Note: the PDK is modified. The flow below ran on IHP SG13G2 with a modified .lib file, in which the cells' delays, pin capacitances and power were randomly rescaled. The results are therefore not those of the original IHP SG13G2. The other PDK files (.lef, .gds, wire RC) are unchanged.

$ cat src/rtl/mux4_rr_arbiter_if.sv
// Bus bundle between the requesters and the round-robin mux arbiter.
// Handshake meaning: each REQ bit is a level request. The matching GNT bit
// goes high the cycle after REQ is sampled and stays high while that source
// owns the mux. VALID marks any active grant, and Y is meaningful only then.
interface mux4_rr_arbiter_if #(
    parameter int W = 1
);
    logic [3:0]   REQ;
    logic [W-1:0] A;
    logic [W-1:0] B;
    logic [W-1:0] C;
    logic [W-1:0] D;
    logic [3:0]   GNT;
    logic         S0;
    logic         S1;
    logic         VALID;
    logic [W-1:0] Y;

    // Requester side: drives requests and data, observes the grant and mux output.
    modport master (
        output REQ, A, B, C, D,
        input  GNT, S0, S1, VALID, Y
    );

    // Arbiter side.
    modport slave (
        input  REQ, A, B, C, D,
        output GNT, S0, S1, VALID, Y
    );
endinterface

$ cat src/rtl/mux4_rr_arbiter.sv
// Round-robin arbiter that owns the select lines of a 4:1 mux.
// A grant is held while its requester keeps REQ high. Under contention it is
// rotated after MAX_HOLD cycles. The mux itself is the combinational Y path.
module mux4_rr_arbiter #(
    parameter int W        = 1,
    parameter int MAX_HOLD = 4
) (
    input  logic                CLK,
    input  logic                RST,
    mux4_rr_arbiter_if.slave    bus,
    output logic                o_dbg_state,
    output logic [3:0]          o_dbg_hold
);
    typedef enum logic {
        IDLE = 1'b0,
        BUSY = 1'b1
    } state_t;

    localparam logic [3:0] HOLD_MAX = 4'(MAX_HOLD);

    state_t     r_state;
    logic [3:0] r_gnt;
    logic [1:0] r_sel;
    logic       r_valid;
    logic [3:0] r_cnt;
    logic [1:0] r_ptr;

    logic [3:0] w_search;
    logic       w_any;
    logic [1:0] w_pick;
    logic       w_cur_req;

    // While busy, only the other requesters compete. The current owner is
    // handled by the hold rules instead. r_ptr always equals the current owner
    // while busy, so one search base serves both states.
    always_comb begin
        w_search = (r_state == BUSY) ? (bus.REQ & ~r_gnt) : bus.REQ;
        w_any    = |w_search;
        w_cur_req = bus.REQ[r_sel];
    end

    // Round-robin search starting one past the pointer, wrapping modulo 4.
    always_comb begin
        logic       found;
        logic [1:0] cand;
        found  = 1'b0;
        w_pick = r_ptr;
        cand   = r_ptr;
        for (int k = 1; k <= 4; k++) begin
            cand = r_ptr + 2'(k);
            if (!found && w_search[cand]) begin
                found  = 1'b1;
                w_pick = cand;
            end
        end
    end

    // Arbitration FSM. All outputs are registered here.
    always_ff @(posedge CLK) begin
        if (RST) begin
            r_state <= IDLE;
            r_gnt   <= 4'b0000;
            r_sel   <= 2'b00;
            r_valid <= 1'b0;
            r_cnt   <= 4'd0;
            r_ptr   <= 2'd3;
        end else begin
            case (r_state)
                IDLE: begin
                    if (w_any) begin
                        r_state <= BUSY;
                        r_gnt   <= 4'b0001 << w_pick;
                        r_sel   <= w_pick;
                        r_valid <= 1'b1;
                        r_cnt   <= 4'd1;
                        r_ptr   <= w_pick;
                    end
                end
                BUSY: begin
                    if (!w_cur_req) begin
                        if (w_any) begin
                            // Owner released with others waiting: hand over with no idle gap.
                            r_gnt <= 4'b0001 << w_pick;
                            r_sel <= w_pick;
                            r_cnt <= 4'd1;
                            r_ptr <= w_pick;
                        end else begin
                            // Owner released and nobody waits. S1/S0 keep their last value.
                            r_state <= IDLE;
                            r_gnt   <= 4'b0000;
                            r_valid <= 1'b0;
                            r_cnt   <= 4'd0;
                        end
                    end else if ((r_cnt == HOLD_MAX) && w_any) begin
                        // Hold budget used up while others wait: rotate.
                        r_gnt <= 4'b0001 << w_pick;
                        r_sel <= w_pick;
                        r_cnt <= 4'd1;
                        r_ptr <= w_pick;
                    end else if (r_cnt < HOLD_MAX) begin
                        r_cnt <= r_cnt + 4'd1;
                    end
                end
                default: r_state <= IDLE;
            endcase
        end
    end

    // Inline 4:1 mux driven by the registered selects, gated to 0 when idle.
    always_comb begin
        bus.Y = '0;
        if (r_valid) begin
            case (r_sel)
                2'd0:    bus.Y = bus.A;
                2'd1:    bus.Y = bus.B;
                2'd2:    bus.Y = bus.C;
                default: bus.Y = bus.D;
            endcase
        end
    end

    assign bus.GNT     = r_gnt;
    assign bus.S1      = r_sel[1];
    assign bus.S0      = r_sel[0];
    assign bus.VALID   = r_valid;
    assign o_dbg_state = r_state;
    assign o_dbg_hold  = r_cnt;
endmodule

$ cat src/flat_wrapper.sv
// flat-port wrapper written by rule: the top's interface ports become plain ports
module mux4_rr_arbiter_flat 
#(
    parameter int W        = 1,
    parameter int MAX_HOLD = 4
)
  (CLK, RST, o_dbg_state, o_dbg_hold, bus_REQ, bus_A, bus_B, bus_C, bus_D, bus_GNT, bus_S0, bus_S1, bus_VALID, bus_Y);
  mux4_rr_arbiter_if #(.W(W)) bus_i ();
  input  logic CLK;
  input  logic RST;
  output logic o_dbg_state;
  output logic [3:0] o_dbg_hold;
  input wire logic [$bits(bus_i.REQ)-1:0] bus_REQ;
  input wire logic [$bits(bus_i.A)-1:0] bus_A;
  input wire logic [$bits(bus_i.B)-1:0] bus_B;
  input wire logic [$bits(bus_i.C)-1:0] bus_C;
  input wire logic [$bits(bus_i.D)-1:0] bus_D;
  output wire logic [$bits(bus_i.GNT)-1:0] bus_GNT;
  output wire logic [$bits(bus_i.S0)-1:0] bus_S0;
  output wire logic [$bits(bus_i.S1)-1:0] bus_S1;
  output wire logic [$bits(bus_i.VALID)-1:0] bus_VALID;
  output wire logic [$bits(bus_i.Y)-1:0] bus_Y;
  assign bus_i.REQ = bus_REQ;
  assign bus_i.A = bus_A;
  assign bus_i.B = bus_B;
  assign bus_i.C = bus_C;
  assign bus_i.D = bus_D;
  assign bus_GNT = bus_i.GNT;
  assign bus_S0 = bus_i.S0;
  assign bus_S1 = bus_i.S1;
  assign bus_VALID = bus_i.VALID;
  assign bus_Y = bus_i.Y;
  mux4_rr_arbiter #(.W(W), .MAX_HOLD(MAX_HOLD)) u_core (.CLK(CLK), .RST(RST), .bus(bus_i), .o_dbg_state(o_dbg_state), .o_dbg_hold(o_dbg_hold));
endmodule
$ cat config.mk
export PLATFORM = ihp-sg13g2
export DESIGN_NAME = mux4_rr_arbiter_flat
export DESIGN_NICKNAME = d
export VERILOG_FILES = /design/src/rtl/mux4_rr_arbiter_if.sv /design/src/rtl/mux4_rr_arbiter.sv /design/src/flat_wrapper.sv
export SDC_FILE = /design/constraint.sdc
export NUM_CORES = 1
export LEC_CHECK = 0
export BUFFER_PORTS_ARGS = -buffer_cell sg13g2_buf_2
export CAP_MARGIN = 20
export CORE_MARGIN = 30
export CORE_UTILIZATION = 40
export CTS_BUF_LIST = sg13g2_buf_16
export CTS_CLUSTER_DIAMETER = 40
export CTS_CLUSTER_SIZE = 7
export DETAILED_ROUTE_END_ITERATION = 16
export GPL_TIMING_DRIVEN = 0
export LIB_FILES = /design/modified/sg13g2_stdcell_typ_1p20V_25C.lib
export SETUP_SLACK_MARGIN = 0.05
export SLEW_MARGIN = 20
export SYNTH_ARGS = -nofsm -noshare
export SYNTH_HDL_FRONTEND = slang
export SYNTH_SLANG_ARGS = --single-unit
$ cat constraint.sdc
create_clock -name CLK -period 1.8 [get_ports CLK]
set_input_delay 0.36 -clock CLK [delete_from_list [all_inputs] [get_ports CLK]]
set_output_delay 0.36 -clock CLK [all_outputs]
set_load 0.005 [all_outputs]
$ cat ihp-sg13g2_excerpts/config.mk
# Some lines of ihp-sg13g2/config.mk
# A value set with ?= is a default, which the design's own settings replace.
export DONT_USE_CELLS += \
sg13g2_lgcp_1 \
sg13g2_sighold \
sg13g2_slgcp_1 \
sg13g2_dfrbp_2
export IO_PLACER_V ?= Metal2
export IO_PLACER_H ?= Metal3
export CORE_MARGIN ?= 17.5
export PLACE_DENSITY ?= 0.65
export MIN_ROUTING_LAYER    ?= Metal2
export MAX_ROUTING_LAYER    ?= Metal5
$ cat ihp-sg13g2_excerpts/tech.lef
# Some lines of ihp-sg13g2/lef/sg13g2_tech.lef
LAYER Metal2
  TYPE ROUTING ;
  DIRECTION VERTICAL ;
  PITCH 0.48 ;
  WIDTH 0.20 ;
END Metal2
LAYER Metal3
  TYPE ROUTING ;
  DIRECTION HORIZONTAL ;
  PITCH 0.42 ;
  WIDTH 0.20 ;
END Metal3
LAYER Metal4
  TYPE ROUTING ;
  DIRECTION VERTICAL ;
  PITCH 0.48 ;
  WIDTH 0.20 ;
END Metal4
LAYER Metal5
  TYPE ROUTING ;
  DIRECTION HORIZONTAL ;
  PITCH 0.42 ;
  WIDTH 0.20 ;
END Metal5
# Some lines of ihp-sg13g2/lef/sg13g2_stdcell.lef
SITE CoreSite
  CLASS CORE ;
  SIZE 0.48 BY 3.78 ;
END CoreSite
$ cat ihp-sg13g2_excerpts/setRC.tcl
# Some lines of ihp-sg13g2/setRC.tcl
# kohm/um and pF/um, for estimates until the routed wires are extracted.
set_layer_rc -layer Metal2 -resistance 2.53519E-03 -capacitance 1.69121E-04
set_layer_rc -layer Metal3 -resistance 1.54329E-03 -capacitance 1.82832E-04
set_layer_rc -layer Metal4 -resistance 6.31424E-04 -capacitance 1.66454E-04
set_layer_rc -layer Metal5 -resistance 6.84051E-04 -capacitance 8.57431E-05
set_wire_rc -signal -resistance 2.07259E-03 -capacitance 1.73072E-04
set_wire_rc -clock -resistance 2.48603E-03 -capacitance 1.44812E-04
$ cat ihp-sg13g2_excerpts/modified/cells.lib
/* modified .lib: these are not the original PDK's values */
/* Excerpt of the modified library that the flow read. Cells: for some kinds of gate, the type with
   the most total area after synthesis of the first run. It also covers part of the worst setup path
   after synthesis of the first run. Delay tables are given for some arcs of that path, cut to the
   rows and columns near its slews and loads. Where several tables fit an arc's edges, the slowest
   sets its delay; tables that set no delay on this path are left out. The other tables are samples,
   cut to their first index points. Everything else is left out. */
/* /design/modified/sg13g2_stdcell_typ_1p20V_25C.lib (modified) */
library (sg13g2_stdcell_typ_1p20V_25C) {
  delay_model : table_lookup;
  capacitive_load_unit (1,pf);
  leakage_power_unit : "1pW";
  time_unit : "1ns";
  voltage_unit : "1V";
  nom_voltage : 1.2;
  power_lut_template (POWER_7x7ds1) {
    variable_1 : input_transition_time;
    variable_2 : total_output_net_capacitance;
  }
  lu_table_template (TIMING_DELAY_7x7ds1) {
    variable_1 : input_net_transition;
    variable_2 : total_output_net_capacitance;
  }
  power_lut_template (passive_POWER_7x1ds1) {
    variable_1 : input_transition_time;
  }
  cell (sg13g2_a21oi_1) {
    area : 9.072;
    cell_leakage_power : 70.9757;
    pin (Y) {
      direction : "output";
      function : "!((A1*A2)+B1)";
      max_capacitance : 0.3;
    }
    pin (A1) {
      direction : "input";
      capacitance : 0.00295364;
      rise_capacitance : 0.0029262;
      fall_capacitance : 0.00298108;
    }
    pin (A2) {
      direction : "input";
      capacitance : 0.0029885;
      rise_capacitance : 0.0030339;
      fall_capacitance : 0.0029431;
    }
    pin (B1) {
      direction : "input";
      capacitance : 0.00282072;
      rise_capacitance : 0.00288982;
      fall_capacitance : 0.00275163;
    }
  }
  cell (sg13g2_a21oi_2) {
    area : 14.5152;
    pin (Y) {
      direction : "output";
      function : "!((A1*A2)+B1)";
      max_capacitance : 0.6;
      timing () {
        related_pin : "B1";
        timing_sense : negative_unate;
        timing_type : combinational;
        when : "(A1 * !A2)";
        cell_fall (TIMING_DELAY_7x7ds1) {
          index_1 ("0.0186, 0.0966, 0.174");
          index_2 ("0.001, 0.0468");
          values ( \
            "0.021243, 0.0783444", \
            "0.0418301, 0.127187", \
            "0.0527815, 0.163645" \
          );
        }
      }
    }
    pin (A1) {
      direction : "input";
      capacitance : 0.00569678;
      rise_capacitance : 0.00564295;
      fall_capacitance : 0.0057506;
    }
    pin (A2) {
      direction : "input";
      capacitance : 0.00595867;
      rise_capacitance : 0.00604793;
      fall_capacitance : 0.00586942;
    }
    pin (B1) {
      direction : "input";
      capacitance : 0.00552731;
      rise_capacitance : 0.00566602;
      fall_capacitance : 0.00538859;
    }
  }
  cell (sg13g2_and2_1) {
    area : 9.072;
    cell_leakage_power : 64.6767;
    pin (X) {
      direction : "output";
      function : "(A*B)";
      max_capacitance : 0.3;
      timing () {
        related_pin : "A";
        timing_sense : positive_unate;
        timing_type : combinational;
        cell_rise (TIMING_DELAY_7x7ds1) {
          index_1 ("0.0186, 0.0966, 0.174");
          index_2 ("0.001, 0.0234");
          values ( \
            "0.0729272, 0.14859", \
            "0.108336, 0.18507", \
            "0.131572, 0.209215" \
          );
        }
      }
    }
    pin (A) {
      direction : "input";
      capacitance : 0.00172894;
      rise_capacitance : 0.00173017;
      fall_capacitance : 0.0017277;
    }
    pin (B) {
      direction : "input";
      capacitance : 0.00172456;
      rise_capacitance : 0.00176086;
      fall_capacitance : 0.00168826;
    }
  }
  cell (sg13g2_buf_4) {
    area : 14.5152;
    cell_leakage_power : 185.545;
    pin (X) {
      direction : "output";
      function : "A";
      max_capacitance : 1.2;
      timing () {
        related_pin : "A";
        timing_sense : positive_unate;
        timing_type : combinational;
        cell_rise (TIMING_DELAY_7x7ds1) {
          index_1 ("0.0186, 0.0966, 0.174");
          index_2 ("0.001, 0.0936, 0.156");
          values ( \
            "0.0907043, 0.187484, 0.243832", \
            "0.144079, 0.242373, 0.298428", \
            "0.181848, 0.283308, 0.339146" \
          );
        }
      }
    }
    pin (A) {
      direction : "input";
      capacitance : 0.00262853;
      rise_capacitance : 0.00274003;
      fall_capacitance : 0.00251703;
    }
  }
  cell (sg13g2_dfrbpq_1) {
    area : 48.9888;
    cell_leakage_power : 265.468;
    pin (Q) {
      direction : "output";
      function : "IQ";
      max_capacitance : 0.3;
      timing () {
        related_pin : "CLK";
        timing_sense : non_unate;
        timing_type : rising_edge;
        cell_rise (TIMING_DELAY_7x7ds1) {
          index_1 ("0.0186, 0.0966, 0.174");
          index_2 ("0.001, 0.0234");
          values ( \
            "0.214147, 0.303532", \
            "0.26562, 0.355792", \
            "0.300786, 0.390793" \
          );
        }
      }
    }
    pin (CLK) {
      direction : "input";
      capacitance : 0.00202187;
      rise_capacitance : 0.00216763;
      fall_capacitance : 0.00185181;
      internal_power () {
        rise_power (passive_POWER_7x1ds1) {
          index_1 ("0.0186, 0.0966, 0.174");
          values ( \
            "0.0113782, 0.0109803, 0.0110075" \
          );
        }
      }
    }
    pin (D) {
      direction : "input";
      capacitance : 0.00103632;
      rise_capacitance : 0.00102896;
      fall_capacitance : 0.0010437;
    }
    pin (RESET_B) {
      direction : "input";
      capacitance : 0.00371326;
      rise_capacitance : 0.00372051;
      fall_capacitance : 0.00370722;
    }
    ff (IQ,IQN) {
      clear : "RESET_B'";
      clocked_on : "CLK";
      next_state : "D";
    }
  }
  cell (sg13g2_inv_1) {
    area : 5.4432;
    cell_leakage_power : 42.8422;
    pin (Y) {
      direction : "output";
      function : "!(A)";
      max_capacitance : 0.3;
      timing () {
        related_pin : "A";
        timing_sense : negative_unate;
        timing_type : combinational;
        cell_rise (TIMING_DELAY_7x7ds1) {
          index_1 ("0.0186, 0.0966, 0.174");
          index_2 ("0.001, 0.0234, 0.039");
          values ( \
            "0.0283793, 0.117158, 0.176829", \
            "0.0549701, 0.175783, 0.237832", \
            "0.0682538, 0.222221, 0.291507" \
          );
        }
      }
    }
    pin (A) {
      direction : "input";
      capacitance : 0.00237998;
      rise_capacitance : 0.00242294;
      fall_capacitance : 0.00233704;
    }
  }
  cell (sg13g2_mux4_1) {
    area : 38.1024;
    cell_leakage_power : 265.036;
    pin (X) {
      direction : "output";
      function : "(A0*(!S0*!S1))+(A1*(S0*!S1))+(A2*(!S0*S1))+(A3*(S0*S1))";
      max_capacitance : 0.3;
      timing () {
        related_pin : "S0";
        timing_sense : negative_unate;
        timing_type : combinational;
        when : "(A2 * !A3 * S1)";
        cell_fall (TIMING_DELAY_7x7ds1) {
          index_1 ("0.0966, 0.174, 0.3294");
          index_2 ("0.001, 0.0234");
          values ( \
            "0.379773, 0.510674", \
            "0.42069, 0.551448", \
            "0.480894, 0.611343" \
          );
        }
      }
    }
    pin (A0) {
      direction : "input";
      capacitance : 0.00205898;
      rise_capacitance : 0.00209115;
      fall_capacitance : 0.0020268;
    }
    pin (A1) {
      direction : "input";
      capacitance : 0.00204221;
      rise_capacitance : 0.00207241;
      fall_capacitance : 0.00201202;
    }
    pin (A2) {
      direction : "input";
      capacitance : 0.00205798;
      rise_capacitance : 0.00208887;
      fall_capacitance : 0.00202708;
    }
    pin (A3) {
      direction : "input";
      capacitance : 0.00210368;
      rise_capacitance : 0.00213371;
      fall_capacitance : 0.00207364;
    }
    pin (S0) {
      direction : "input";
      capacitance : 0.0061041;
      rise_capacitance : 0.00727469;
      fall_capacitance : 0.00493351;
    }
    pin (S1) {
      direction : "input";
      capacitance : 0.00371336;
      rise_capacitance : 0.00375424;
      fall_capacitance : 0.00367247;
    }
  }
  cell (sg13g2_nand2b_1) {
    area : 9.072;
    cell_leakage_power : 114.47;
    pin (Y) {
      direction : "output";
      function : "!(!A_N*B)";
      max_capacitance : 0.3;
      internal_power () {
        related_pin : "B";
        rise_power (POWER_7x7ds1) {
          index_1 ("0.0186, 0.0966");
          index_2 ("0.001, 0.0234, 0.039");
          values ( \
            "0.00260746, 0.00280288, 0.00276945", \
            "0.00242282, 0.00263453, 0.00266537" \
          );
        }
      }
    }
    pin (A_N) {
      direction : "input";
      capacitance : 0.00150226;
      rise_capacitance : 0.00152231;
      fall_capacitance : 0.00148221;
    }
    pin (B) {
      direction : "input";
      capacitance : 0.002027;
      rise_capacitance : 0.00210629;
      fall_capacitance : 0.00194772;
    }
  }
  cell (sg13g2_nand3b_1) {
    area : 12.7008;
    pin (Y) {
      direction : "output";
      function : "!(!A_N*B*C)";
      max_capacitance : 0.3;
      timing () {
        related_pin : "B";
        timing_sense : negative_unate;
        timing_type : combinational;
        cell_rise (TIMING_DELAY_7x7ds1) {
          index_1 ("0.0186, 0.0966");
          index_2 ("0.001, 0.0234");
          values ( \
            "0.0440564, 0.1408", \
            "0.0861262, 0.206283" \
          );
        }
      }
    }
    pin (A_N) {
      direction : "input";
      capacitance : 0.00148912;
      rise_capacitance : 0.00150919;
      fall_capacitance : 0.00146904;
    }
    pin (B) {
      direction : "input";
      capacitance : 0.00199197;
      rise_capacitance : 0.00206279;
      fall_capacitance : 0.00192114;
    }
    pin (C) {
      direction : "input";
      capacitance : 0.00200319;
      rise_capacitance : 0.00208447;
      fall_capacitance : 0.00192192;
    }
  }
  cell (sg13g2_nor3_1) {
    area : 9.072;
    cell_leakage_power : 69.4114;
    pin (Y) {
      direction : "output";
      function : "!(A+B+C)";
      max_capacitance : 0.3;
      timing () {
        related_pin : "A";
        timing_sense : negative_unate;
        timing_type : combinational;
        cell_rise (TIMING_DELAY_7x7ds1) {
          index_1 ("0.0186, 0.0966, 0.174");
          index_2 ("0.001, 0.0234, 0.039");
          values ( \
            "0.0867463, 0.31143, 0.46572", \
            "0.115644, 0.342372, 0.497146", \
            "0.133194, 0.366892, 0.521907" \
          );
        }
      }
    }
    pin (A) {
      direction : "input";
      capacitance : 0.00195714;
      rise_capacitance : 0.00193058;
      fall_capacitance : 0.00198368;
    }
    pin (B) {
      direction : "input";
      capacitance : 0.00196447;
      rise_capacitance : 0.00195822;
      fall_capacitance : 0.00197072;
    }
    pin (C) {
      direction : "input";
      capacitance : 0.00188419;
      rise_capacitance : 0.00193452;
      fall_capacitance : 0.00183387;
    }
  }
  cell (sg13g2_o21ai_1) {
    area : 9.072;
    cell_leakage_power : 73.4512;
    pin (Y) {
      direction : "output";
      function : "!((A1+A2)*B1)";
      max_capacitance : 0.3;
      timing () {
        related_pin : "B1";
        timing_sense : negative_unate;
        timing_type : combinational;
        when : "(!A1 * A2)";
        cell_fall (TIMING_DELAY_7x7ds1) {
          index_1 ("0.0186, 0.0966");
          index_2 ("0.001, 0.0234");
          values ( \
            "0.0412189, 0.169318", \
            "0.0692802, 0.222622" \
          );
        }
      }
      internal_power () {
        related_pin : "B1";
        rise_power (POWER_7x7ds1) {
          index_1 ("0.0186, 0.0966, 0.174");
          index_2 ("0.001, 0.0234, 0.039");
          values ( \
            "0.00293444, 0.0038243, 0.00381109", \
            "0.00266869, 0.00341533, 0.00348286", \
            "0.00292561, 0.00316469, 0.00340095" \
          );
        }
      }
    }
    pin (A1) {
      direction : "input";
      capacitance : 0.00222522;
      rise_capacitance : 0.00228636;
      fall_capacitance : 0.00216409;
    }
    pin (A2) {
      direction : "input";
      capacitance : 0.0022048;
      rise_capacitance : 0.00232818;
      fall_capacitance : 0.00208142;
    }
    pin (B1) {
      direction : "input";
      capacitance : 0.00211836;
      rise_capacitance : 0.00217775;
      fall_capacitance : 0.00205896;
    }
  }
  cell (sg13g2_or2_2) {
    area : 10.8864;
    cell_leakage_power : 136.176;
    pin (X) {
      direction : "output";
      function : "(A+B)";
      max_capacitance : 0.6;
      timing () {
        related_pin : "B";
        timing_sense : positive_unate;
        timing_type : combinational;
        cell_fall (TIMING_DELAY_7x7ds1) {
          index_1 ("0.0186, 0.0966");
          index_2 ("0.001, 0.0468");
          values ( \
            "0.194186, 0.327731", \
            "0.25255, 0.386512" \
          );
        }
      }
    }
    pin (A) {
      direction : "input";
      capacitance : 0.00174382;
      rise_capacitance : 0.0017355;
      fall_capacitance : 0.00175215;
    }
    pin (B) {
      direction : "input";
      capacitance : 0.00162138;
      rise_capacitance : 0.00165858;
      fall_capacitance : 0.00158417;
    }
  }
  cell (sg13g2_tiehi) {
    area : 7.2576;
    cell_leakage_power : 26.1297;
    pin (L_HI) {
      direction : "output";
      function : "1";
    }
  }
}
Results with the modified .lib:
; ---- Word-level counts from Yosys, hierarchy flattened
; Cells that the tools add are included.
[totals]
register_bits = 14
input_bits = 10
output_inout_bits = 13
wordCells = 85
[classes]
n_addsub = 4
magnitude_cmp = 6
eq_ne = 8
shifts = 1
n_mux = 45
n_bitwise = 3
reduce_logical = 12
[op_table]
columns = operator, n
row1 = 4-bit two-way mux, 9
row2 = 2-bit two-way mux, 9
row3 = 4-bit one-hot mux with 2 select lines, 2
row4 = "2-bit by 3-bit < comparator with 1-bit output, second input constant", 5
row5 = 1-bit two-way mux, 15
row6 = 1-bit binary-select mux with 2-bit select, 5
row7 = 2-bit one-hot mux with 2 select lines, 2
row8 = "2-bit adder, second input constant", 2
row9 = "4-bit by 1-bit adder with 4-bit output, second input constant", 1
row10 = 4-bit bitwise AND, 1
row11 = "4-bit by 3-bit == test with 1-bit output, second input constant", 1
row12 = 1-bit logical AND, 4
row13 = "4-bit by 3-bit < comparator with 1-bit output, second input constant", 1
row14 = "2-bit != test, second input constant", 2
row15 = "4-bit != test, second input constant", 1
row16 = 4-bit NOT, 1
row17 = 1-bit one-hot mux with 2 select lines, 2
row18 = 2-bit AND reduction, 2
row19 = 4-bit OR reduction, 1
row20 = "1-bit by 2-bit left shift with 4-bit output, first input constant", 1
row21 = 1-bit logical NOT, 3
row22 = "3-bit != test, second input constant", 1
row23 = 1-bit one-hot mux with 3 select lines, 1
row24 = 3-bit AND reduction, 1
row25 = 6 further kinds, 6

; ---- Longest topological paths before layout
; Gate-level depths: netlist of the first run.
[depth]
word_depth = 19
mapped_depth = 7
depth_no_buf = 6

; ---- Worst setup path after synthesis of the first run
; OpenSTA, ideal clock, no wires.
[synth_path]
kind = register -> register
startpoint = register u_core.r_sel[0]
endpoint = register u_core.r_gnt[3], in the netlist u_core.bus.GNT[3]
setup_ns = 0.173
arrival_ns = 1.309
t_required_ns = 1.627
path_slack_ns = 0.317
path_stages_with_launch = 7
synth_period_minus_slack_ns = 1.483
path_cell_list = dfrbpq_1 > mux4_1 > nand2_2 > a21oi_2 > or2_2 > nand3b_1 > o21ai_1
[synth_via]
elab_chain_len = 4
[synth_lines]
columns = element, line
row1 = "start, declared", mux4_rr_arbiter.sv:23  ; logic [1:0] r_sel;
row2 = "start signal, assigned", mux4_rr_arbiter.sv:73  ; r_sel <= w_pick;
row3 = "start signal, assigned", mux4_rr_arbiter.sv:84  ; r_sel <= w_pick;
row4 = "start signal, assigned", mux4_rr_arbiter.sv:97  ; r_sel <= w_pick;
row5 = 1-bit binary-select mux with 2-bit select (*), mux4_rr_arbiter.sv:39  ; w_cur_req = bus.REQ[r_sel];
row6 = 1-bit two-way mux (not written as such) (*), mux4_rr_arbiter.sv:39
row7 = 4-bit two-way mux or 3-bit != test (tied branches), -
row8 = 4-bit one-hot mux with 2 select lines or 2-bit AND reduction (tied branches), -
row9 = "end signal, assigned", mux4_rr_arbiter.sv:72  ; r_gnt <= 4'b0001 << w_pick;
row10 = "end signal, assigned", mux4_rr_arbiter.sv:83  ; r_gnt <= 4'b0001 << w_pick;
row11 = "end signal, assigned", mux4_rr_arbiter.sv:96  ; r_gnt <= 4'b0001 << w_pick;
row12 = "end, declared", mux4_rr_arbiter.sv:22  ; logic [3:0] r_gnt;
; Mark *: on every way between the ends. The rest lies on a longest branch, timed or not. The select of a mux whose other input is x is not followed.
; A chain may end at the register's enable or synchronous reset.

; ---- Worst setup path in the final report of the first run
[layout_path]
startpoint = register u_core.r_sel[0]
endpoint = register u_core.r_ptr[0]
[layout_via]
elab_chain_len = 4
[layout_lines]
columns = element, line
row1 = 1-bit binary-select mux with 2-bit select (*), mux4_rr_arbiter.sv:39
row2 = 1-bit two-way mux (not written as such) (*), mux4_rr_arbiter.sv:39
row3 = 2-bit two-way mux, mux4_rr_arbiter.sv:80  ; if (!w_cur_req) begin
row4 = 2-bit one-hot mux with 2 select lines, mux4_rr_arbiter.sv:68  ; case (r_state)
row5 = "end signal, assigned", mux4_rr_arbiter.sv:76  ; r_ptr <= w_pick;
row6 = "end signal, assigned", mux4_rr_arbiter.sv:86  ; r_ptr <= w_pick;
row7 = "end signal, assigned", mux4_rr_arbiter.sv:99  ; r_ptr <= w_pick;
row8 = "end, declared", mux4_rr_arbiter.sv:26  ; logic [1:0] r_ptr;
; Marked as above.

; ---- Cells and area after synthesis of the first run, for the excerpt's cell types
[synth_cell_usage]
columns = cell, n, total_area_um2
row1 = dfrbpq_1, 14, 685.8
row2 = nand2b_1, 12, 108.9
row3 = o21ai_1, 11, 99.8
row4 = mux4_1, 2, 76.2
row5 = nor3_1, 8, 72.6
row6 = nand3b_1, 4, 50.8
row7 = a21oi_1, 5, 45.4
row8 = and2_1, 5, 45.4
row9 = inv_1, 6, 32.7
row10 = or2_2, 2, 21.8
row11 = a21oi_2, 1, 14.5
row12 = buf_4, 1, 14.5
row13 = tiehi, 1, 7.3
row14 = other types (11), 38, 331.9
row15 = all cells, 110, 1607.4

; ---- Slew, load and delay along the worst setup path after synthesis of the first run
; OpenSTA, ideal clock, no wires.
[synth_launch]
kind = register -> register
launch_clk_at_ns = 0.0000
[synth_path_arcs]
columns = cell, arc, edges, input_transition_ns, fanout, output_load_pF, arc_delay_ns
row1 = dfrbpq_1, CLK->Q, rise->rise, 0.0000, 4, 0.0215, 0.2835
row2 = mux4_1, S0->X, rise->fall, 0.1313, 3, 0.0076, 0.4370
row3 = nand2_2, B->Y, fall->rise, 0.0866, 6, 0.0162, 0.1102
row4 = a21oi_2, B1->Y, rise->fall, 0.0870, 8, 0.0158, 0.0657
row5 = or2_2, B->X, fall->fall, 0.0954, 5, 0.0094, 0.2762
row6 = nand3b_1, B->Y, fall->rise, 0.0736, 1, 0.0022, 0.0797
row7 = o21ai_1, B1->Y, rise->fall, 0.0621, 1, 0.0010, 0.0571
[synth_path_end]
arrival_ns = 1.3095
t_required_ns = 1.6269
path_slack_ns = 0.3174

Results with the modified .lib:
==> reports/qor.tcl, run 1 <==
set qor(run_status) {completed}
set qor(mostFrequentLayoutCells) {buf_2 (23), dfrbpq_1 (14), tiehi (14), nand2b_1 (12), o21ai_1 (11)}
set qor(grt_antenna_before_repair) 0
set qor(drive_gt1_frac) 0.222
set qor(setup.reg_to_reg.worst_slack_ns) 0.18
set qor(hold_violations) 0
set qor(seq_area_frac_synth) 0.427
set qor(fin_crit_sh) 0.900
set qor(path_max_fanout) 6
set qor(maxCapViolCount) 0
set qor(total_cell_area_at_the_placement_stage_um2) 1920
set qor(clock-root-buffer) {buf_16}
set qor(timing_worst_setup_path_type) {reg -> reg}
set qor(worst-endpoint-required_ns) 1.78
set qor(yosys_register_bits) 14
set qor(synth_comb_area_leader) {simple AND/OR/NAND/NOR gates}
set qor(grt_start_max_net_pins) 9
set qor(grt_first_pass_wirelength_um) 5250
set qor(max_fanout_violation_count) 0
set qor(vias_per_cell) 5.54
set qor(clock_tree_from_tritoncts) {built}
set qor(number_of_global_route_vias_before_repair) 836
set qor(cts_sink_cnt) 14
set qor(chipWidth_um) 123
set qor(holdPathEnd) {u_core.bus.VALID}
set qor(power_per_cell_area_nw_per_um2) 511
set qor(io-pin-count) 23
set qor(detail_route.wirelength_um) 3400
set qor(vias) 847
set qor(avgRoutedWirePerCell_um) 22.2
set qor(yosys.area_share.xor_xnor) 0
set qor(clk_transition_reported_paths_ns) 0.03
set qor(cp.buffers_inverters) 1
set qor(cts_buffer_count) 3
set qor(drt_first_pass_iters) 4
set qor(cell_chain_of_the_critical_path) {mux4_1 -> nand2_2 -> a21oi_2 -> buf_1 -> nand2b_1 -> o21ai_1 -> nand2b_1}
set qor(post_synthesis_cells) 110
set qor(timing.rr.end) {u_core.r_ptr[0]}
set qor(irDropWorstVdd_mv) 5.83
set qor(routabilityCongestion) 0.534
set qor(detailedPlacementHpwl_um) 2770
set qor(floorplan_die_height_um) 123
set qor(layout.core_utilization) 0.550
set qor(synth_cell_types) 24
set qor(postLayoutCellArea_um2) 2090
set qor(synth-compound-area-share) 0.144
set qor(number_of_port_buffers) 22
set qor(pre_cts_ws_ns) 0.0133
set qor(fin_max_slew_vios) 0
set qor(worst-slew-pin-transition_ns) 0.350
set qor(cp-end-kind) {flip-flop}
set qor(synthMuxAreaShare) 0.0474
set qor(crit_path_start_kind) {flip-flop}
set qor(standard_cell_with_the_maximum_stage_delay_on_the_critical_path) {mux4_1}
set qor(worst_path_most_repeated_cell) {nand2b_1}
set qor(critPathMaxStageDelay_ns) 0.41
set qor(holdBufCountCts) 0
set qor(clock_tree.buffer_depth) 2
set qor(antenna_cells) 0
set qor(rsz0062_at_grt) {true}
set qor(critPathTopFamily) {multiplexers}
set qor(achievable-frequency_mhz) 617
set qor(core-area_um2) 3800
set qor(reg2reg_depth) 7
set qor(hold_path_startpoint) {u_core.bus.VALID}
set qor(number_of_well_taps) 0
set qor(h-tree-depth) 1
set qor(gr-usage-all-layers) 0.0300
set qor(worst_hold_path.num_cells) 2
set qor(initial_utilization) 0.423
set qor(final_net_count) 165
set qor(overflow_after_grt) 0
set qor(drc_errors) 0
set qor(timing.final.setup_violations) 0
set qor(worst_ep_arrival_ns) 1.60
set qor(netlist_area_um2) 1610
set qor(hold_path.class) {reg -> reg}
set qor(worst_skew_pair.late_latency_ns) 0.15
set qor(yosysWarnings) 1
set qor(syn_avg_cell_area_um2) 14.6
set qor(headroom_to_the_max_slew_limit) 0.860
set qor(finalCriticalPeriod_ns) 1.62
set qor(antenna_left) 0
set qor(dr.first_iter.drc_count) 84
set qor(final_common_cell) {buf_2}
set qor(worst_clock_skew_ns) 0.000600
set qor(rows) 16
set qor(regToRegStartpoint) {u_core.r_sel[0]}
set qor(fin_ws_ns) 0.180
set qor(area_growth_syn_to_layout_pct) 30.0
set qor(fin_tns_setup_ns) 0
set qor(worst_hold_slack_ns) 0.401
set qor(die_area_um2) 15200
set qor(cellLeakagePower_nw) 56.6
set qor(post_synth_and_or_nand_nor_area_fraction) 0.343
final cells by class:
type,instances,area (um2)
Sequential cell,14,686
Clock buffer,3,136
Fill cell,226,1710
Tie cell,14,102
Inverter,6,32.7
Buffer,2,21.8
Timing Repair Buffer,27,238
Multi-Input combinational cell,87,875
metrics by stage:
step           instances  total power, mW
6_report             153             1.07
2_1_floorplan        123            0.633
3_5_place_dp         147            0.702
4_1_cts              150             1.07
5_1_grt              153             1.11
3_3_place_gp         145            0.698
registers in the layout (all words and copies together), names as in the netlist:
signal	flops
u_core.o_dbg_hold	4
u_core.o_dbg_state	1
u_core.r_ptr	2
u_core.r_sel	2
u_core.bus.VALID	1
u_core.bus.GNT	4
worst max-delay path by stage:
| stage | from | endpoint | cells after the start |
|---|---|---|---|
| 6_report | u_core.r_sel[0] | u_core.r_ptr[0] | 7 |
| 5_1_grt | u_core.r_sel[0] | u_core.bus.GNT[3] | 6 |
| 4_1_cts | u_core.o_dbg_state | u_core.bus.GNT[3] | 8 |
| 3_5_place_dp | bus_REQ[2] | u_core.bus.GNT[1] | 7 |
| 3_3_place_gp | bus_REQ[2] | u_core.bus.GNT[3] | 7 |
| 2_1_floorplan | u_core.r_sel[0] | u_core.bus.GNT[3] | 6 |
cell families (layout without fill, tap and decap cells):
group | count (synthesis) | in the layout
compound gates | 23 | 23
simple gates | 62 | 62
other cells | 1 | 14
flops | 14 | 14
buf+inv | 8 | 38
mux | 2 | 2
cell usage after synthesis:
master | number | area (um2)
dfrbpq_1 | 14 | 686
buf_4 | 1 | 14.5
or2_1 | 1 | 9.07
a21oi_1 | 5 | 45.4
mux4_1 | 2 | 76.2
nor3_1 | 8 | 72.6
nand4_1 | 1 | 10.9
nor2_1 | 8 | 58.1
or2_2 | 2 | 21.8
and2_1 | 5 | 45.4
buf_1 | 1 | 7.26
nand2_2 | 1 | 10.9
a22oi_1 | 4 | 43.4
nor2b_1 | 4 | 36.3
a21oi_2 | 1 | 14.5
inv_1 | 6 | 32.7
nor4_1 | 2 | 21.8
nand2_1 | 12 | 87.1
nand2b_1 | 12 | 109
tiehi | 1 | 7.26
a221oi_1 | 2 | 29.0
nand3b_1 | 4 | 50.8
nand3_1 | 2 | 18.1
o21ai_1 | 11 | 99.8
worst register-to-register path: cells and delay by family, from the launching register on:
kind	cells	stage delay [ns]
flip-flops	1	0.28
multiplexers	1	0.41
buffers and inverters	1	0.18
AND/OR/NAND/NOR	3	0.41
AO/OA/AOI/OAI	2	0.17
where the power goes:
group / switching [mW] / internal [mW]
clock: 0.0667 / 0.295
sequential: 0.0234 / 0.481
combinational: 0.0742 / 0.127
total: 0.164 / 0.903
metal layers:
layer   up-vias  wire length [um]  GRT usage
Metal1      467                 -          -
Metal2      360              1850     0.0792
Metal5        -                 0          0
Metal4        0               103          0
Metal3       20              1440     0.0447
timing repair:
item	4_1_cts	5_1_grt
endpoints found under the setup margin	2	6
gates resized for setup	1	3
setup buffers	0	3
pin swaps	0	3
(Power assumes the default switching activity.)
==> inputs of run 2 (changes only) <==
ABC_AREA = 1   (was unset)
CORE_AREA = 18 18 81 84   (was unset)
CORE_MARGIN = unset   (was 30)
CORE_UTILIZATION = unset   (was 40)
DIE_AREA = 0 0 99 102   (was unset)
PLACE_DENSITY = 0.72   (was unset)
Results with the modified .lib:
==> run 2 against run 1 <==
Effect of this change: clock skew up 0.0011 ns; largest cell class unchanged; critical path depth up 3; clock power about the same; first-iteration DRC count down 23%; sequential power up 16%; area after synthesis up 18%; critical endpoint is now u_core.bus.GNT[0]; final cell count up 21%; utilization up 3.1 points; synthesized cell count up 34%; sequential cell count unchanged; critical path type unchanged; design area up 11%; hold slack worse by 0.014 ns.
==> reports/qor.tcl, run 2 <==
set qor(routabilityCongestion) 0.460 ;# was 0.534
set qor(holdBufCountCts) 0 ;# unchanged
set qor(power_per_cell_area_nw_per_um2) 658 ;# was 511 nW/um2
set qor(clockPowerShare) 0.236 ;# was 0.339
set qor(power.switching_mw) 0.414 ;# was 0.164 mW
set qor(die_area_um2) 10100 ;# was 15200 um2
set qor(crit_path_start_kind) {flip-flop} ;# unchanged
set qor(synthTopCellsByCount) {nor2_1 (31), a21oi_1 (16), inv_1 (15), dfrbpq_1 (14), nor3_1 (14)} ;# was dfrbpq_1 (14), nand2_1 (12), nand2b_1 (12), o21ai_1 (11)
set qor(postSynth.topFlopCell) {dfrbpq_1} ;# unchanged
set qor(fin_max_slew_vios) 0 ;# unchanged
set qor(most_frequent_cell_after_synthesis) {nor2_1} ;# was dfrbpq_1
set qor(chipWidth_um) 99 ;# was 123 um
set qor(vias_per_cell) 5.41 ;# was 5.54
set qor(grt_first_pass_wirelength_um) 6090 ;# was 5250 um
set qor(synth_cell_types) 22 ;# was 24
set qor(worst-endpoint-required_ns) 1.79 ;# was 1.78 ns
set qor(timing_worst_setup_path_type) {reg -> reg} ;# unchanged
set qor(netlist_area_um2) 1900 ;# was 1610 um2
set qor(irDropWorstVdd_mv) 7.14 ;# was 5.83 mV
set qor(mostFrequentLayoutCells) {nor2_1 (31), buf_2 (21), a21oi_1 (16), inv_1 (15)} ;# was buf_2 (23), dfrbpq_1 (14), tiehi (14), nand2b_1 (12), o21ai_1 (11)
set qor(cp-end-kind) {flip-flop} ;# unchanged
set qor(cts_buffer_count) 3 ;# unchanged
set qor(antenna_left) 0 ;# unchanged
set qor(core-area_um2) 4010 ;# was 3800 um2
set qor(worst-slew-pin-transition_ns) 0.271 ;# was 0.350 ns
set qor(cellLeakagePower_nw) 58.0 ;# was 56.6 nW
set qor(fin_crit_sh) 0.843 ;# was 0.900
set qor(pwr-share-comb) 0.382 ;# was 0.188
set qor(vias) 1001 ;# was 847
set qor(yosysWarnings) 1 ;# unchanged
set qor(path_max_fanout) 8 ;# was 6
set qor(critPathTopFamily) {simple AND/OR/NAND/NOR gates} ;# was multiplexers
set qor(floorplan_die_height_um) 102 ;# was 123 um
set qor(final_cells) 185 ;# was 153
set qor(max_fanout_violation_count) 0 ;# unchanged
set qor(clock-root-buffer) {buf_16} ;# unchanged
set qor(final_net_count) 197 ;# was 165
set qor(number_of_global_route_vias_before_repair) 1051 ;# was 836
set qor(seq_area_frac_synth) 0.361 ;# was 0.427
set qor(number_of_well_taps) 0 ;# unchanged
set qor(number_of_port_buffers) 21 ;# was 22
set qor(maxCapViolCount) 0 ;# unchanged
set qor(worst_clock_skew_ns) 0.00169 ;# was 0.000600 ns
set qor(fin_tns_setup_ns) 0 ;# unchanged
set qor(dr.first_iter.drc_count) 65 ;# was 84
set qor(grt_antenna_before_repair) 0 ;# unchanged
set qor(layout.core_utilization) 0.581 ;# was 0.550
set qor(standard_cell_with_the_maximum_stage_delay_on_the_critical_path) {dfrbpq_1} ;# was mux4_1
set qor(cts_sink_cnt) 14 ;# unchanged
set qor(yosys_register_bits) 14 ;# unchanged
set qor(final_common_cell) {nor2_1} ;# was buf_2
set qor(worst_ep_arrival_ns) 1.50 ;# was 1.60 ns
set qor(post_synth_main_area_contributors) {dfrbpq_1 (36%), nor2_1 (12%), a21oi_1 (7.6%), nor3_1 (6.7%), inv_1 (4.3%)} ;# was dfrbpq_1 (43%), nand2b_1 (6.8%), o21ai_1 (6.2%), nand2_1 (5.4%), mux4_1 (4.7%)
set qor(worst_skew_pair.late_latency_ns) 0.15 ;# about the same
set qor(rsz0062_at_grt) {false} ;# was true
set qor(post_synthesis_cells) 147 ;# was 110
set qor(cp.buffers_inverters) 1 ;# unchanged
set qor(place.detailed.instances) 182 ;# was 147
set qor(io-pin-count) 23 ;# unchanged
set qor(antenna_cells) 0 ;# unchanged
set qor(synth_top_cell_area_share) 0.361 ;# was 0.427
set qor(internal_power_mw) 1.12 ;# was 0.903 mW
set qor(initial_utilization) 0.474 ;# was 0.423
set qor(clock_tree.buffer_depth) 2 ;# unchanged
set qor(clk_transition_reported_paths_ns) 0.03 ;# about the same
set qor(overflow_after_grt) 0 ;# unchanged
set qor(total_cell_area_at_the_placement_stage_um2) 2190 ;# was 1920 um2
set qor(critPathMaxStageDelay_ns) 0.33 ;# was 0.41 ns
set qor(hold_path.class) {in -> reg} ;# was reg -> reg
set qor(avgRoutedWirePerCell_um) 18.9 ;# was 22.2 um
set qor(headroom_to_the_max_slew_limit) 0.892 ;# was 0.860
set qor(cts_resized) 0 ;# was 1
set qor(cell_chain_of_the_critical_path) {a21oi_1 -> o21ai_1 -> nand2_2 -> nand2_2 -> a21oi_2 -> nor2_2 -> inv_2 -> nor3_2 -> a21oi_1 -> nor2b_2} ;# was mux4_1 -> nand2_2 -> a21oi_2 -> buf_1 -> nand2b_1 -> o21ai_1 -> nand2b_1
set qor(hold_violations) 0 ;# unchanged
set qor(timing.final.setup_violations) 0 ;# unchanged
set qor(achievable-frequency_mhz) 659 ;# was 617 MHz
set qor(detailedPlacementHpwl_um) 2950 ;# was 2770 um
set qor(postLayoutCellArea_um2) 2330 ;# was 2090 um2
set qor(postCtsSetupRepairBufs) 0 ;# unchanged
set qor(sequentialPowerShare) 0.382 ;# was 0.473
set qor(cell_accounting_for_the_most_synthesized_area) {dfrbpq_1} ;# unchanged
set qor(switching_share_of_power) 0.270 ;# was 0.154
set qor(grt_start_max_net_pins) 9 ;# unchanged
set qor(rows) 17 ;# was 16
set qor(clock_tree_from_tritoncts) {built} ;# unchanged
set qor(area_growth_syn_to_layout_pct) 22.5 ;# was 30.0%
set qor(drive_gt1_frac) 0.308 ;# was 0.222
set qor(syn_avg_cell_area_um2) 12.9 ;# was 14.6 um2
set qor(drt_first_pass_iters) 4 ;# unchanged
set qor(detail_route.wirelength_um) 3490 ;# was 3400 um
set qor(gr-usage-all-layers) 0.0520 ;# was 0.0300
set qor(h-tree-depth) 1 ;# unchanged
set qor(run_status) {completed} ;# unchanged
set qor(finalCriticalPeriod_ns) 1.52 ;# was 1.62 ns
set qor(drc_errors) 0 ;# unchanged
[run 2: metal layers]
metal	global-route usage	vias up	wire length [um]
Metal5	0	-	0
Metal4	0	0	44
Metal3	0.0799	10	1560
Metal2	0.134	445	1890
Metal1	-	546	-
[run 2: layout make-up]
| class | instances | area, um2 |
|---|---|---|
| Clock buffer | 3 | 136 |
| Fill cell | 228 | 1680 |
| Tie cell | 14 | 102 |
| Inverter | 22 | 132 |
| Buffer | 2 | 52.6 |
| Multi-Input combinational cell | 108 | 1020 |
| Sequential cell | 14 | 686 |
| Timing Repair Buffer | 22 | 198 |
[run 2: kinds of logic (layout without fill, tap and decap cells)]
kind of cell	after synthesis	after routing	share of synthesized area
other cells	1	14	0.00382
simple gates	83	83	0.403
flops	14	14	0.361
compound gates	25	25	0.135
buf+inv	24	49	0.0973
[run 2: final timing paths]
check	from	endpoint	slack, ns	cells past startpoint
setup / recovery	u_core.r_sel[0]	u_core.bus.GNT[0]	0.28	10
hold / removal	RST	u_core.o_dbg_hold[0]	0.39	2
setup reg to reg	u_core.r_sel[0]	u_core.bus.GNT[0]	0.28	10
hold reg to reg	u_core.bus.VALID	u_core.bus.VALID	0.40	2
[run 2: worst register-to-register path: stages (launching register included)]
cell and delay [ns]:
dfrbpq_1 0.33, a21oi_1 0.11, o21ai_1 0.09, nand2_2 0.13, nand2_2 0.08, a21oi_2 0.07
nor2_2 0.17, inv_2 0.08, nor3_2 0.13, a21oi_1 0.09, nor2b_2 0.06
[run 2: stage by stage]
step                      hold slack [ns]  setup slack, ns  power (mW)
after global routing                0.398           0.0626        1.65
final                               0.387            0.282        1.53
after detailed placement            0.389            0.180        1.17
after floorplan                     0.362            0.463        1.01
after global placement              0.375            0.199        1.15
after CTS                           0.382            0.266        1.54
[run 2: power by group through the flow]
stage	clock [mW]	sequential (mW)	combinational, mW
2_1_floorplan	0	0.576	0.438
3_3_place_gp	0	0.586	0.568
3_5_place_dp	0	0.590	0.584
4_1_cts	0.369	0.586	0.589
5_1_grt	0.379	0.595	0.675
6_report	0.362	0.585	0.586
